--- src/rtl/fir_param_if.sv ---
// Bus bundle for fir_param: control, sample stream, coefficient port and result.
interface fir_param_if #(
  parameter int unsigned DW   = 4,
  parameter int unsigned CW   = 4,
  parameter int unsigned TAPS = 3
);
  localparam int unsigned OW = DW + CW + $clog2(TAPS);
  localparam int unsigned IW = $clog2(TAPS);

  logic          start;
  logic          halt;
  logic          in_valid;
  logic [DW-1:0] in;
  logic          coef_we;
  logic [IW-1:0] coef_idx;
  logic [CW-1:0] coef_data;
  logic [OW-1:0] out;
  logic          out_valid;
  logic          busy;
  logic          done;

  modport master (
    output start, halt, in_valid, in, coef_we, coef_idx, coef_data,
    input  out, out_valid, busy, done
  );

  modport slave (
    input  start, halt, in_valid, in, coef_we, coef_idx, coef_data,
    output out, out_valid, busy, done
  );
endinterface

--- src/rtl/fir_param.sv ---
// Run-controlled unsigned FIR filter with writable coefficients and a zero-fill tail drain.
module fir_param #(
  parameter int unsigned DW   = 4,
  parameter int unsigned CW   = 4,
  parameter int unsigned TAPS = 3
) (
  input  logic        clk,
  input  logic        rst,
  fir_param_if.slave  bus
);
  localparam int unsigned OW = DW + CW + $clog2(TAPS);
  localparam int unsigned IW = $clog2(TAPS);

  typedef enum logic [1:0] {IDLE, RUN, DRAIN, DONE} state_t;

  state_t        state_q, state_n;
  logic [DW-1:0] x_q [TAPS];
  logic [DW-1:0] x_n [TAPS];
  logic [CW-1:0] coef_q [TAPS];
  logic [IW-1:0] cnt_q, cnt_n;
  logic [OW-1:0] out_q;
  logic          out_valid_q, busy_q, done_q;

  logic          shift_c;
  logic          clear_c;
  logic [DW-1:0] shift_val_c;
  logic          out_valid_c;
  logic          coef_wr_c;
  logic [OW-1:0] y_c;

  // Next state, delay-line update and strobes
  always_comb begin
    state_n     = state_q;
    cnt_n       = cnt_q;
    shift_c     = 1'b0;
    clear_c     = 1'b0;
    shift_val_c = '0;
    out_valid_c = 1'b0;
    coef_wr_c   = 1'b0;
    case (state_q)
      IDLE: begin
        coef_wr_c = bus.coef_we && (32'(bus.coef_idx) < TAPS);
        if (bus.start) begin
          state_n = RUN;
          clear_c = 1'b1;
        end
      end
      RUN: begin
        cnt_n = '0;
        if (bus.in_valid) begin
          shift_c     = 1'b1;
          shift_val_c = bus.in;
          out_valid_c = 1'b1;
        end
        if (bus.halt) state_n = DRAIN;
      end
      DRAIN: begin
        shift_c     = 1'b1;
        out_valid_c = 1'b1;
        cnt_n       = cnt_q + IW'(1);
        if (cnt_q == IW'(TAPS - 2)) state_n = DONE;
      end
      DONE: state_n = IDLE;
      default: state_n = IDLE;
    endcase

    for (int k = 0; k < TAPS; k++) x_n[k] = x_q[k];
    if (clear_c) begin
      for (int k = 0; k < TAPS; k++) x_n[k] = '0;
    end else if (shift_c) begin
      x_n[0] = shift_val_c;
      for (int k = 1; k < TAPS; k++) x_n[k] = x_q[k-1];
    end
  end

  // Full-precision dot product over the post-shift delay line
  always_comb begin
    y_c = '0;
    for (int k = 0; k < TAPS; k++) y_c = y_c + OW'(coef_q[k]) * OW'(x_n[k]);
  end

  // State, delay line, coefficients and registered outputs
  always_ff @(posedge clk) begin
    if (rst) begin
      state_q     <= IDLE;
      cnt_q       <= '0;
      out_q       <= '0;
      out_valid_q <= 1'b0;
      busy_q      <= 1'b0;
      done_q      <= 1'b0;
      for (int k = 0; k < TAPS; k++) begin
        x_q[k]    <= '0;
        coef_q[k] <= CW'(k + 3);
      end
    end else begin
      state_q     <= state_n;
      cnt_q       <= cnt_n;
      out_valid_q <= out_valid_c;
      busy_q      <= (state_n == RUN) || (state_n == DRAIN);
      done_q      <= (state_n == DONE);
      if (out_valid_c) out_q <= y_c;
      for (int k = 0; k < TAPS; k++) x_q[k] <= x_n[k];
      if (coef_wr_c) coef_q[bus.coef_idx] <= bus.coef_data;
    end
  end

  assign bus.out       = out_q;
  assign bus.out_valid = out_valid_q;
  assign bus.busy      = busy_q;
  assign bus.done      = done_q;
endmodule

--- src/flat_wrapper.sv ---
// flat-port wrapper written by rule: the top's interface ports become plain ports
module fir_param_flat 
#(
  parameter int unsigned DW   = 4,
  parameter int unsigned CW   = 4,
  parameter int unsigned TAPS = 3
)
  (clk, rst, bus_start, bus_halt, bus_in_valid, bus_in, bus_coef_we, bus_coef_idx, bus_coef_data, bus_out, bus_out_valid, bus_busy, bus_done);
  fir_param_if #(.DW(DW), .CW(CW), .TAPS(TAPS)) bus_i ();
  input  logic clk;
  input  logic rst;
  input wire logic [$bits(bus_i.start)-1:0] bus_start;
  input wire logic [$bits(bus_i.halt)-1:0] bus_halt;
  input wire logic [$bits(bus_i.in_valid)-1:0] bus_in_valid;
  input wire logic [$bits(bus_i.in)-1:0] bus_in;
  input wire logic [$bits(bus_i.coef_we)-1:0] bus_coef_we;
  input wire logic [$bits(bus_i.coef_idx)-1:0] bus_coef_idx;
  input wire logic [$bits(bus_i.coef_data)-1:0] bus_coef_data;
  output wire logic [$bits(bus_i.out)-1:0] bus_out;
  output wire logic [$bits(bus_i.out_valid)-1:0] bus_out_valid;
  output wire logic [$bits(bus_i.busy)-1:0] bus_busy;
  output wire logic [$bits(bus_i.done)-1:0] bus_done;
  assign bus_i.start = bus_start;
  assign bus_i.halt = bus_halt;
  assign bus_i.in_valid = bus_in_valid;
  assign bus_i.in = bus_in;
  assign bus_i.coef_we = bus_coef_we;
  assign bus_i.coef_idx = bus_coef_idx;
  assign bus_i.coef_data = bus_coef_data;
  assign bus_out = bus_i.out;
  assign bus_out_valid = bus_i.out_valid;
  assign bus_busy = bus_i.busy;
  assign bus_done = bus_i.done;
  fir_param #(.DW(DW), .CW(CW), .TAPS(TAPS)) u_core (.clk(clk), .rst(rst), .bus(bus_i));
endmodule
--- config.mk ---
export PLATFORM = ihp-sg13g2
export DESIGN_NAME = fir_param_flat
export DESIGN_NICKNAME = d
export VERILOG_FILES = /design/src/rtl/fir_param_if.sv /design/src/rtl/fir_param.sv /design/src/flat_wrapper.sv
export SDC_FILE = /design/constraint.sdc
export NUM_CORES = 1
export LEC_CHECK = 0
export BUFFER_PORTS_ARGS = -buffer_cell sg13g2_buf_2
export CORE_UTILIZATION = 58
export DETAILED_ROUTE_END_ITERATION = 12
export PLACE_DENSITY = 0.86
export SYNTH_ARGS = -nofsm -noshare
export SYNTH_HDL_FRONTEND = slang
export SYNTH_SLANG_ARGS = --single-unit
--- constraint.sdc ---
create_clock -name clk -period 3.2 [get_ports clk]
set_clock_uncertainty 0.05 [all_clocks]
set_input_delay 0.32 -clock clk [delete_from_list [all_inputs] [get_ports clk]]
set_output_delay 0.32 -clock clk [all_outputs]
set_load 0.05 [all_outputs]
==> Yosys cells after proc, flatten, opt, wreduce, memory -nomap -nowiden <==
Memory sizes are Yosys's and may differ from the RTL's.
Cells that the tools add are included.
{ "totals": {"memories": 2, "register_bits": 17, "out_inout_bits": 13, "latchBits": 0, "elab_cells": 56, "ram_bits": 24, "input_bits": 16, "rom_bits": 0} }
{ "memory_table": {"columns": ["name", "depth", "width", "read_ports", "rd_ports_with_merged_regs", "write_ports", "line_no", "text"], "rows": [
  ["u_core.coef_q", 3, 4, 3, 0, 3, "fir_param.sv:19", "logic [CW-1:0] coef_q [TAPS];"],
  ["u_core.x_q", 3, 4, 3, 0, 3, "fir_param.sv:17", "logic [DW-1:0] x_q [TAPS];"]
]} }
{ "classes": {"shifts": 0, "mul": 3, "div": 0, "reduce_logical": 5, "add_sub_neg": 3, "bitwise_logic": 3, "eq_ne": 7, "order_cmp": 1, "n_mux": 26} }
{ "ops": {"columns": ["op", "count"], "rows": [
  ["$mul A4 B4 Y8", 3],
  ["$mux W12", 2],
  ["$mux W4", 6],
  ["$mux W1", 11],
  ["$add A10 B8 Y10", 1],
  ["$add A8 B8 Y9", 1],
  ["$eq A2 B2 Y1 const B", 4],
  ["$mux W2", 4],
  ["$pmux W2 S4", 1],
  ["$eq A2 B1 Y1 const B", 3],
  ["$pmux W2 S2", 1],
  ["$reduce_or A4 Y1", 1],
  ["$or A1 B1 Y1", 3],
  ["$add A2 B1 Y2 const B", 1],
  ["$logic_not A2 Y1", 1],
  ["$lt A2 B2 Y1 const B", 1],
  ["$pmux W1 S2", 1],
  ["$reduce_bool A2 Y1", 1],
  ["$logic_and A1 B1 Y1", 1],
  ["$logic_or A1 B1 Y1", 1]
]} }

==> Logic depth before layout (Yosys ltp) <==
Gate-level depths: netlist of the first run.
{ "depth": {"word_depth": 8, "depth_mapped": 24} }

==> Least setup slack after synthesis of the first run <==
Ideal clock, no wire load.
{ "synth_path": {"path_type": "in2reg", "startpoint": "in bus_start", "endpoint": "reg u_core.out_q[8] (netlist: u_core.bus.out[8])", "slack_ps": 66, "required_time_ps": 3012, "stages": 22, "t_arrival_ps": 2946, "cell_sequence": "buf_8 -> inv_4 -> a21o_1 -> buf_4 -> a221oi_1 -> buf_4 -> a21o_2 -> buf_8 -> a21o_1 -> nand3_1 -> a21o_1 -> a21o_1 -> and2_1 -> xor2_1 -> buf_2 -> mux2_1 -> a22oi_1 -> or4_1 -> a221oi_1 -> nand3b_1 -> nand4_1 -> a221oi_1"} }
{ "synth_between": {"elab_chain_cells": 6, "elab_cells_between_ends": 8} }
{ "synth_lines": {"columns": ["item", "line_no", "text"], "rows": [
  ["from (decl)", "flat_wrapper.sv:12", "input wire logic [$bits(bus_i.start)-1:0] bus_start;"],
  ["$mux W1 *", "fir_param.sv:43", "if (bus.start) begin"],
  ["$mux W1 *", "fir_param.sv:40", "case (state_q)"],
  ["$mux W12 *", "fir_param.sv:68", "if (clear_c) begin"],
  ["$mul A4 B4 Y8", "fir_param.sv:79", "for (int k = 0; k < TAPS; k++) y_c = y_c + OW'(coef_q[k]) * OW'(x_n[k]);"],
  ["$add A8 B8 Y9", "fir_param.sv:79", null],
  ["$add A10 B8 Y10 *", "fir_param.sv:79", null],
  ["to (signal assigned)", "fir_param.sv:101", "if (out_valid_c) out_q <= y_c;"],
  ["to (decl)", "fir_param.sv:21", "logic [OW-1:0] out_q;"]
]} }
Mark *: on every way between the ends. The rest lies on a longest branch, timed or not.
A chain may end at the register's enable or synchronous reset.

==> Worst setup path in the final report of the first run <==
{ "layout_path": {"startpoint": "reg u_core.state_q[0]", "endpoint": "reg u_core.out_q[8] (netlist: u_core.bus.out[8])"} }
{ "layout_between": {"elab_chain_cells": 7, "elab_cells_between_ends": 13} }
{ "layout_lines": {"columns": ["item", "line_no", "text"], "rows": [
  ["from (decl)", "fir_param.sv:16", "state_t state_q, state_n;"],
  ["from (signal assigned)", "fir_param.sv:96", "state_q <= state_n;"],
  ["$eq A2 B2 Y1 / $eq A2 B1 Y1 (equally long branches)", "fir_param.sv:40", null],
  ["$pmux W1 S2 / $mux W4 (equally long branches)", "fir_param.sv:40", null],
  ["$mux W12", "fir_param.sv:70", "end else if (shift_c) begin"],
  ["$mux W12", "fir_param.sv:68", null],
  ["$mul A4 B4 Y8", "fir_param.sv:79", null],
  ["$add A8 B8 Y9", "fir_param.sv:79", null],
  ["$add A10 B8 Y10", "fir_param.sv:79", null]
]} }
Parallel ways exist; a longest one is shown, timed or not.

==> results of run 1 <==
## layout make-up
class | count | area (µm²)
clock inverters | 7 | 38.1
clock buffers | 9 | 131
fillers | 720 | 3970
multi-input cells | 672 | 7120
inverters | 28 | 160
repair buffers | 371 | 2990
tie cells | 41 | 298
flip-flops and latches | 41 | 2010
## metal layers
| layer | routed length [µm] | vias up | GRT usage, % |
|---|---|---|---|
| Metal5 | 49 | - | 0 |
| Metal3 | 10400 | 685 | 17.6 |
| Metal1 | - | 3565 | - |
| Metal4 | 4430 | 16 | 2.14 |
| Metal2 | 13000 | 3415 | 37.2 |
## worst max-delay path: stages, from the launching register on
cell	delay (ns)
dfrbpq_2	0.20
buf_8	0.08
nor2b_2	0.13
buf_8	0.10
a22oi_1	0.09
o21ai_1	0.13
buf_2	0.15
nand2_1	0.09
xnor2_1	0.22
xnor2_1	0.18
nor3_1	0.25
buf_1	0.15
o21ai_1	0.13
a22oi_1	0.16
or2_1	0.13
a22oi_1	0.13
buf_1	0.11
buf_1	0.08
a21o_1	0.11
a221oi_1	0.19
a221oi_1	0.11
buf_2	0.12
nand3b_1	0.05
nand4_1	0.12
a221oi_1	0.17
## state kept, by name (all words and copies together), names as in the netlist
register and cells:
u_core.coef_q 12, u_core.x_q 12, u_core.bus.out 10, u_core.cnt_q 2, u_core.state_q 2, u_core.bus.busy 1, u_core.bus.done 1, u_core.bus.out_valid 1
## through the flow
step                      power [W]  utilization, %  std cells  setup TNS (ns)
after floorplan            0.000882               -        854               0
after global placement     0.000945            70.3       1076          -0.434
after detailed placement   0.000953            70.3       1076           -1.18
after CTS                   0.00122            74.8       1150         -0.0309
after global routing        0.00128            76.2       1169           -2.73
final                       0.00124            76.2       1169           -1.26
## kinds of logic after synthesis
| family | count (synthesis) |
|---|---|
| AND/OR/NAND/NOR | 363 |
| AO/OA/AOI/OAI | 229 |
| multiplexers | 21 |
| XOR/XNOR | 59 |
| buffers and inverters | 100 |
| other | 1 |
| flip-flops | 41 |
## synth_stat cells (30+ instances only)
| library cell | instances |
|---|---|
| a21o_1 | 30 |
| a21oi_1 | 62 |
| a22oi_1 | 30 |
| and2_1 | 41 |
| buf_1 | 31 |
| dfrbpq_1 | 41 |
| nand2_1 | 73 |
| nand3_1 | 41 |
| nor2_1 | 63 |
| nor3_1 | 32 |
| o21ai_1 | 73 |
| xnor2_1 | 45 |
## worst max path at each step
| stage | slack [ns] | from | end |
|---|---|---|---|
| 2_1_floorplan | 0.07 | bus_start | u_core.bus.out[8] |
| 3_3_place_gp | -0.16 | bus_in_valid | u_core.bus.out[8] |
| 3_5_place_dp | -0.36 | bus_in_valid | u_core.bus.out[8] |
| 4_1_cts | -0.02 | u_core.state_q[0] | u_core.bus.out[8] |
| 5_1_grt | -0.66 | u_core.state_q[0] | u_core.bus.out[8] |
| 6_report | -0.37 | u_core.state_q[0] | u_core.bus.out[8] |
## where the power goes
group	switching, W	internal, W
logic	0.000152	0.000105
registers	0.0000118	0.000708
clock network	0.000149	0.000111
## timing repair
item,CTS,global route
cloned,0,0
setup buffers,60,40
pin swaps,66,42
gates resized for setup,34,24
endpoints found under the setup margin,4,6
==> impl_metrics.json, run 1 <==
{
  "crit_type": "flip-flop to flip-flop",
  "status": "finished, violations left",
  "area_growth_pct": 28.8,
  "r2r_cells": 24,
  "worst_pin_slew_ns": 0.563,
  "vias": 7681,
  "hold_viol_final": 0,
  "min_period_ns": 3.57,
  "synth_simple_gate_area_share_pct": 32.6,
  "worstSkewPairLatency_ns": 0.23,
  "die-area_um2": 27400,
  "synth_compound_area_share_pct": 24.5,
  "holdCritPathClass": "input pin to flip-flop",
  "synth_area_um2": 9890,
  "synth-xor-area-share_pct": 8.66,
  "grt_max_degree": 9,
  "cts_buffer_depth": 2,
  "wl_per_cell_um": 23.8,
  "cts-root-buf": "buf_4",
  "rows": 34,
  "dr.pass1.iters": 5,
  "maxSlewViolCount": 0,
  "worst_slack_ns": -0.367,
  "leakage_nw": 336,
  "yosysWarnings": 2,
  "io_pins": 29,
  "synth_area_leader_cell": "dfrbpq_1",
  "grt_pass1_vias": 6953,
  "place_ws_ns": -0.364,
  "diodes": 0,
  "min_from": "bus_halt",
  "avgViaCountPerCell": 6.57,
  "final_cell_mix": "buf_1, buf_2, o21ai_1",
  "antenna_found_initial": 0,
  "cp_max_fo": 8,
  "ys_seq_area_share_pct": 20.3,
  "rsz0062_at_grt": "true",
  "synth_area_leaders": "dfrbpq_1, o21ai_1, xnor2_1",
  "cts.sinks": 41,
  "hold_end": "u_core.state_q[1]",
  "violations": "negative setup slack",
  "syn_avg_cell_area_um2": 12.2,
  "grt.total_usage_pct": 13.6,
  "synth_top_area_share_pct": 20.3,
  "rr_startpoint": "u_core.state_q[0]",
  "ys_ff_latch": 41,
  "yosysUniqueCellTypes": 40,
  "start_util_pct": 59.2,
  "tritoncts": "built",
  "r2r_end": "u_core.bus.out[8]",
  "synth_ff_type": "dfrbpq_1",
  "drc": 0,
  "design.core.area_um2": 16700,
  "netlist_instances": 814,
  "hpwl_um": 19000,
  "ir_drop_mv": 1.96,
  "worst_ep_required_time_ns": 3.24,
  "nets": 1180,
  "finalCritPeriodShare_pct": 111,
  "reg2reg_slack_ns": -0.37,
  "die_w_um": 166,
  "synth_comb_area_leader": "simple AND/OR/NAND/NOR gates",
  "die_height_um": 166,
  "htree_levels": 3,
  "drive_gt1_share_pct": 12.2,
  "tap_cells": 0,
  "grt-ovfl-total": 0,
  "maxCapViolCount": 0,
  "io_buffers": 28,
  "start_kind": "flip-flop",
  "synthMuxAreaShare_pct": 4.49,
  "place_congestion": 0.494,
  "drv_fanout": 0,
  "fmax_mhz": 280,
  "holdBufCountCts": 0,
  "dr.first_iter.drc_count": 793,
  "holdWs_ns": 0.219,
  "slew_headroom_pct": 77.6,
  "ant_nets": 0,
  "power_density_nw_per_um2": 97.1,
  "clk_pin_slew_ns": 0.05,
  "arrival_ns": 3.61,
  "numCtsBuffers": 9,
  "fin_area_um2": 12700,
  "hold_depth": 3,
  "grt_pass1_wl_um": 43600,
  "setup_violations": 5,
  "wirelength_um": 27800,
  "dpl-instance-area_um2": 11800,
  "final_common_cell": "buf_1",
  "end_kind": "flip-flop"
}
Note: power is estimated with default switching activity, not from simulation.
==> run 2, diff against run 1 <==
--- a/config.mk
+++ b/config.mk
@@ -6,6 +6,7 @@
 export NUM_CORES = 1
 export LEC_CHECK = 0
 export BUFFER_PORTS_ARGS = -buffer_cell sg13g2_buf_2
+export CORE_MARGIN = 25
 export CORE_UTILIZATION = 58
 export DETAILED_ROUTE_END_ITERATION = 12
 export PLACE_DENSITY = 0.86
==> impl_metrics.json, run 2 (same netlist as run 1, synthesis figures left out) <==
{
  "status": "finished, violations left",
  "violations": "negative setup slack",
  "die-area_um2": 32600,
  "vias": 7349,
  "maxCapViolCount": 0,
  "end_kind": "flip-flop",
  "slew_headroom_pct": 82.4,
  "wirelength_um": 26500,
  "place_congestion": 0.462,
  "io_buffers": 28,
  "grt.total_usage_pct": 10.6,
  "final_cell_mix": "buf_1, o21ai_1, nand2_1",
  "rows": 34,
  "design.core.area_um2": 16700,
  "antenna_found_initial": 0,
  "hold_viol_final": 0,
  "hold_end": "u_core.coef_q[0][1]",
  "r2r_cells": 20,
  "numCtsBuffers": 9,
  "rr_startpoint": "u_core.state_q[0]",
  "wl_per_cell_um": 23.3,
  "grt_pass1_wl_um": 42200,
  "holdWs_ns": 0.218,
  "ant_nets": 0,
  "drc": 0,
  "avgViaCountPerCell": 6.46,
  "die_w_um": 181,
  "clk_pin_slew_ns": 0.06,
  "tritoncts": "built",
  "grt-ovfl-total": 0,
  "cts-root-buf": "buf_4",
  "diodes": 0,
  "nets": 1149,
  "start_util_pct": 59.2,
  "dpl-instance-area_um2": 11800,
  "rsz0062_at_grt": "true",
  "tap_cells": 0,
  "min_from": "bus_coef_data[1]",
  "min_period_ns": 3.42,
  "r2r_end": "u_core.bus.out[8]",
  "htree_levels": 3,
  "cts.sinks": 41,
  "start_kind": "flip-flop",
  "fin_area_um2": 12400,
  "reg2reg_slack_ns": -0.22,
  "p_int_w": 0.000918,
  "setup_violations": 5,
  "leakage_nw": 347,
  "dr.pass1.iters": 5,
  "hold_depth": 3,
  "area_growth_pct": 25.0,
  "grt_pass1_vias": 6762,
  "worst_ep_required_time_ns": 3.25,
  "p_clk_share_pct": 21.7,
  "hpwl_um": 19100,
  "die_height_um": 181,
  "power_frac_seq_pct": 58.7,
  "power_density_nw_per_um2": 99.4,
  "cp_max_fo": 8,
  "cts_buffer_depth": 2,
  "fmax_mhz": 292,
  "dr.first_iter.drc_count": 784,
  "ir_drop_mv": 2.61,
  "maxSlewViolCount": 0,
  "finalCritPeriodShare_pct": 107,
  "drv_fanout": 0,
  "worstSkewPairLatency_ns": 0.24,
  "holdCritPathClass": "input pin to flip-flop",
  "io_pins": 29,
  "grt_max_degree": 9,
  "arrival_ns": 3.47,
  "worst_slack_ns": -0.220,
  "crit_type": "flip-flop to flip-flop",
  "final_common_cell": "buf_1",
  "drive_gt1_share_pct": 10.3,
  "p_sw_w": 0.000311,
  "worst_pin_slew_ns": 0.442,
  "comb_power_share_pct": 19.7,
  "switching_share_pct": 25.3
}
-- run 2: what timing repair did --
action	in CTS	in global routing
pin swaps	40	23
setup buffers	27	10
hold buffers	0	0
resized for setup	17	12
setup endpoints to repair	4	5
-- run 2: worst max-delay path by stage --
stage / slack (ns) / cells after the start / end / from
CTS: -0.004 / 23 / u_core.bus.out[8] / u_core.state_q[0]
global route: -0.51 / 22 / u_core.bus.out[8] / u_core.state_q[0]
global placement: -0.14 / 21 / u_core.bus.out[9] / bus_in_valid
detailed placement: -0.26 / 21 / u_core.bus.out[9] / bus_in_valid
finish: -0.22 / 20 / u_core.bus.out[8] / u_core.state_q[0]
floorplan: 0.07 / 22 / u_core.bus.out[8] / bus_start
-- run 2: power groups by stage --
| stage | clock [W] | sequential, W | combinational [W] |
|---|---|---|---|
| 6_report | 0.000266 | 0.000721 | 0.000242 |
| 5_1_grt | 0.000287 | 0.000722 | 0.000262 |
| 4_1_cts | 0.000258 | 0.000721 | 0.000229 |
| 3_5_place_dp | 0 | 0.000731 | 0.000221 |
| 3_3_place_gp | 0 | 0.000730 | 0.000216 |
| 2_1_floorplan | 0 | 0.000741 | 0.000141 |
-- run 2: final cells by class --
cell class | count | area (µm²)
Multi-Input combinational cell | 672 | 7040
Inverter | 28 | 160
Clock inverter | 7 | 38.1
Sequential cell | 41 | 2010
Clock buffer | 9 | 131
Timing Repair Buffer | 340 | 2690
Tie cell | 41 | 298
Fill cell | 769 | 4350
-- run 2: worst max-delay path, stage by stage (launching register included) --
cell and delay [ns]:
dfrbpq_2 0.23, buf_1 0.12, buf_2 0.17, mux2_1 0.20, a22oi_1 0.14, o21ai_1 0.18
buf_1 0.16, nand4_1 0.07, o21ai_1 0.06, a221oi_1 0.23, xor2_1 0.19, o21ai_1 0.12
and4_1 0.14, or3_1 0.13, a22oi_1 0.15, a22oi_1 0.12, or4_1 0.24, a221oi_1 0.19
nand3b_1 0.12, nand4_1 0.13, a221oi_1 0.15
-- run 2: stage by stage --
step / TNS [ns] / setup slack, ns / power (W) / utilization [%] / cells
CTS: -0.00442 / -0.00442 / 0.00121 / 73.3 / 1129
global placement: -0.388 / -0.137 / 0.000946 / 70.7 / 1088
detailed placement: -0.827 / -0.256 / 0.000952 / 70.7 / 1088
floorplan: 0 / 0.0660 / 0.000882 / - / 854
finish: -0.725 / -0.220 / 0.00123 / 74.0 / 1138
global route: -2.18 / -0.509 / 0.00127 / 74.0 / 1138
-- run 2: per-layer routing --
metal	routed length, µm	part of all wire [%]	global-route usage [%]	up-vias
Metal5	140	0.53	0	-
Metal4	3390	13	1.80	20
Metal3	9890	37	13.9	526
Metal2	13100	49	28.7	3307
Metal1	-	-	-	3496
==> run 3, diff against run 2 <==
--- a/config.mk
+++ b/config.mk
@@ -7,9 +7,10 @@
 export LEC_CHECK = 0
 export BUFFER_PORTS_ARGS = -buffer_cell sg13g2_buf_2
 export CORE_MARGIN = 25
-export CORE_UTILIZATION = 58
+export CORE_UTILIZATION = 65
 export DETAILED_ROUTE_END_ITERATION = 12
-export PLACE_DENSITY = 0.86
+export PLACE_DENSITY = 0.91
+export RECOVER_POWER = 25
 export SYNTH_ARGS = -nofsm -noshare
 export SYNTH_HDL_FRONTEND = slang
 export SYNTH_SLANG_ARGS = --single-unit
==> constraint.sdc (replaced) <==
create_clock -name clk -period 3.3 [get_ports clk]
set_clock_uncertainty 0.05 [all_clocks]
set_input_delay 0.33 -clock clk [delete_from_list [all_inputs] [get_ports clk]]
set_output_delay 0.33 -clock clk [all_outputs]
set_load 0.01 [all_outputs]
==> impl_metrics.json, run 3 (same netlist as run 1, synthesis figures left out) <==
{
  "hpwl_um": 20100,
  "io_buffers": 28,
  "p_sw_w": 0.000317,
  "power.total_w": 0.00121,
  "p_clk_share_pct": 21.6,
  "crit_type": "flip-flop to flip-flop",
  "grt_pass1_wl_um": 46900,
  "fillerInstances": 476,
  "hold_viol_final": 0,
  "min_period_ns": 3.95,
  "grt.total_usage_pct": 13.0,
  "fmax_mhz": 253,
  "power_frac_seq_pct": 58.1,
  "switching_share_pct": 26.3,
  "reg2reg_slack_ns": -0.65,
  "crit_top_cell": "buf_1",
  "postLayoutCoreUtil_pct": 82.5,
  "worstSkewPairLatency_ns": 0.24,
  "ant_nets": 0,
  "dr.first_iter.drc_count": 1345,
  "die_w_um": 173,
  "maxCapViolCount": 0,
  "antenna_found_initial": 0,
  "holdBufCountCts": 0,
  "slew_headroom_pct": 79.6,
  "power_density_nw_per_um2": 98.4,
  "design.core.area_um2": 14900,
  "grt_pass1_vias": 7095,
  "end_kind": "flip-flop",
  "rr_startpoint": "u_core.state_q[1]",
  "leakage_nw": 269,
  "wirelength_um": 36200,
  "setup_violations": 5,
  "crit_end": "u_core.bus.out[6]",
  "comb_power_share_pct": 20.2,
  "crit_cells": 26,
  "drive_gt1_share_pct": 11.9,
  "dr.pass1.iters": 5,
  "drc": 0,
  "critPathMaxStageDelay_ns": 0.26,
  "die-area_um2": 30100,
  "nets": 1125,
  "clk_pin_slew_ns": 0.06,
  "p_int_w": 0.000889,
  "rows": 32,
  "htree_levels": 3,
  "start_util_pct": 66.6,
  "holdCritPathClass": "input pin to flip-flop",
  "wl_per_cell_um": 32.5,
  "die_height_um": 173,
  "numCtsBuffers": 9,
  "worst_pin_slew_ns": 0.512,
  "final_cell_mix": "buf_1, o21ai_1, buf_2",
  "finalCritPeriodShare_pct": 120,
  "startpoint": "u_core.state_q[1]",
  "grt-ovfl-total": 0,
  "vias": 8674,
  "cts-root-buf": "buf_4",
  "critical_path.slowest_cell": "dfrbpq_2",
  "rsz0062_at_grt": "true",
  "grt_max_degree": 9,
  "status": "finished, violations left",
  "maxSlewViolCount": 0,
  "arrival_ns": 4.00,
  "cts_buffer_depth": 2,
  "ir_drop_mv": 2.69,
  "place_ws_ns": -0.341,
  "fin_area_um2": 12300,
  "io_pins": 29,
  "avgViaCountPerCell": 7.79,
  "cp_max_fo": 7,
  "place_congestion": 0.482,
  "area_growth_pct": 23.9,
  "fin_setup_tns_ns": -2.66,
  "tritoncts": "built",
  "start_kind": "flip-flop",
  "cts.sinks": 41,
  "tap_cells": 0,
  "r2r_end": "u_core.bus.out[6]",
  "r2r_cells": 26,
  "violations": "negative setup slack",
  "dpl-instance-area_um2": 11100,
  "final_common_cell": "buf_1",
  "worst_slack_ns": -0.650,
  "path_buf_inv": 9,
  "crit_family": "compound AO/OA/AOI/OAI gates",
  "diodes": 0,
  "drv_fanout": 0,
  "worst_ep_required_time_ns": 3.35
}
==> run 3: worst min-delay path by stage <==
stage                     slack [ns]              start  depth (start not counted)                end
after global routing            0.22           bus_halt                          3  u_core.state_q[1]
after CTS                       0.23           bus_halt                          3  u_core.state_q[1]
after floorplan                 0.24  u_core.bus.out[9]                          2  u_core.bus.out[9]
final                           0.23           bus_halt                          3  u_core.state_q[1]
after detailed placement        0.24  u_core.bus.out[1]                          2  u_core.bus.out[1]
after global placement          0.23  u_core.bus.out[0]                          2  u_core.bus.out[0]
==> run 3: worst min-delay path, cell delays in order <==
cell and delay, ns:
buf_2 0.07, nand2_1 0.04, a21oi_1 0.06
==> run 3: what timing repair did <==
| action | 4_1_cts | 5_1_grt |
|---|---|---|
| pin swaps | 42 | 60 |
| setup endpoints to repair | 4 | 5 |
| resized for setup | 26 | 37 |
| setup buffers | 44 | 58 |
==> run 3: final cells by class <==
cell class                 instances  area [µm²]  area share [%]
sequential                        41        2010            16.4
clock buffer                       9         131            1.07
inverter                          28         163            1.33
multi-input combinational        672        7070            57.6
timing repair buffer             316        2550            20.8
clock inverter                     7        38.1           0.311
tie                               41         298            2.43
==> run 3: routing by layer <==
metal	routed length [µm]	vias to the layer above	track usage, %
Metal5	531	-	0
Metal4	9800	102	4.26
Metal3	12400	1323	16.0
Metal2	13400	3790	34.2
Metal1	-	3459	-
==> run 3: metrics by stage <==
| stage | hold WS [ns] | cells |
|---|---|---|
| after floorplan | 0.242 | 854 |
| after global placement | 0.233 | 1000 |
| after detailed placement | 0.238 | 1000 |
| after CTS | 0.225 | 1059 |
| after global routing | 0.219 | 1114 |
| final | 0.233 | 1114 |
==> run 3: power by group through the flow <==
stage	combinational (W)	clock [W]	sequential (W)
final	0.000244	0.000261	0.000701
after global routing	0.000255	0.000275	0.000702
after CTS	0.000203	0.000246	0.000700
after detailed placement	0.000193	0	0.000709
after global placement	0.000185	0	0.000708
after floorplan	0.000137	0	0.000705
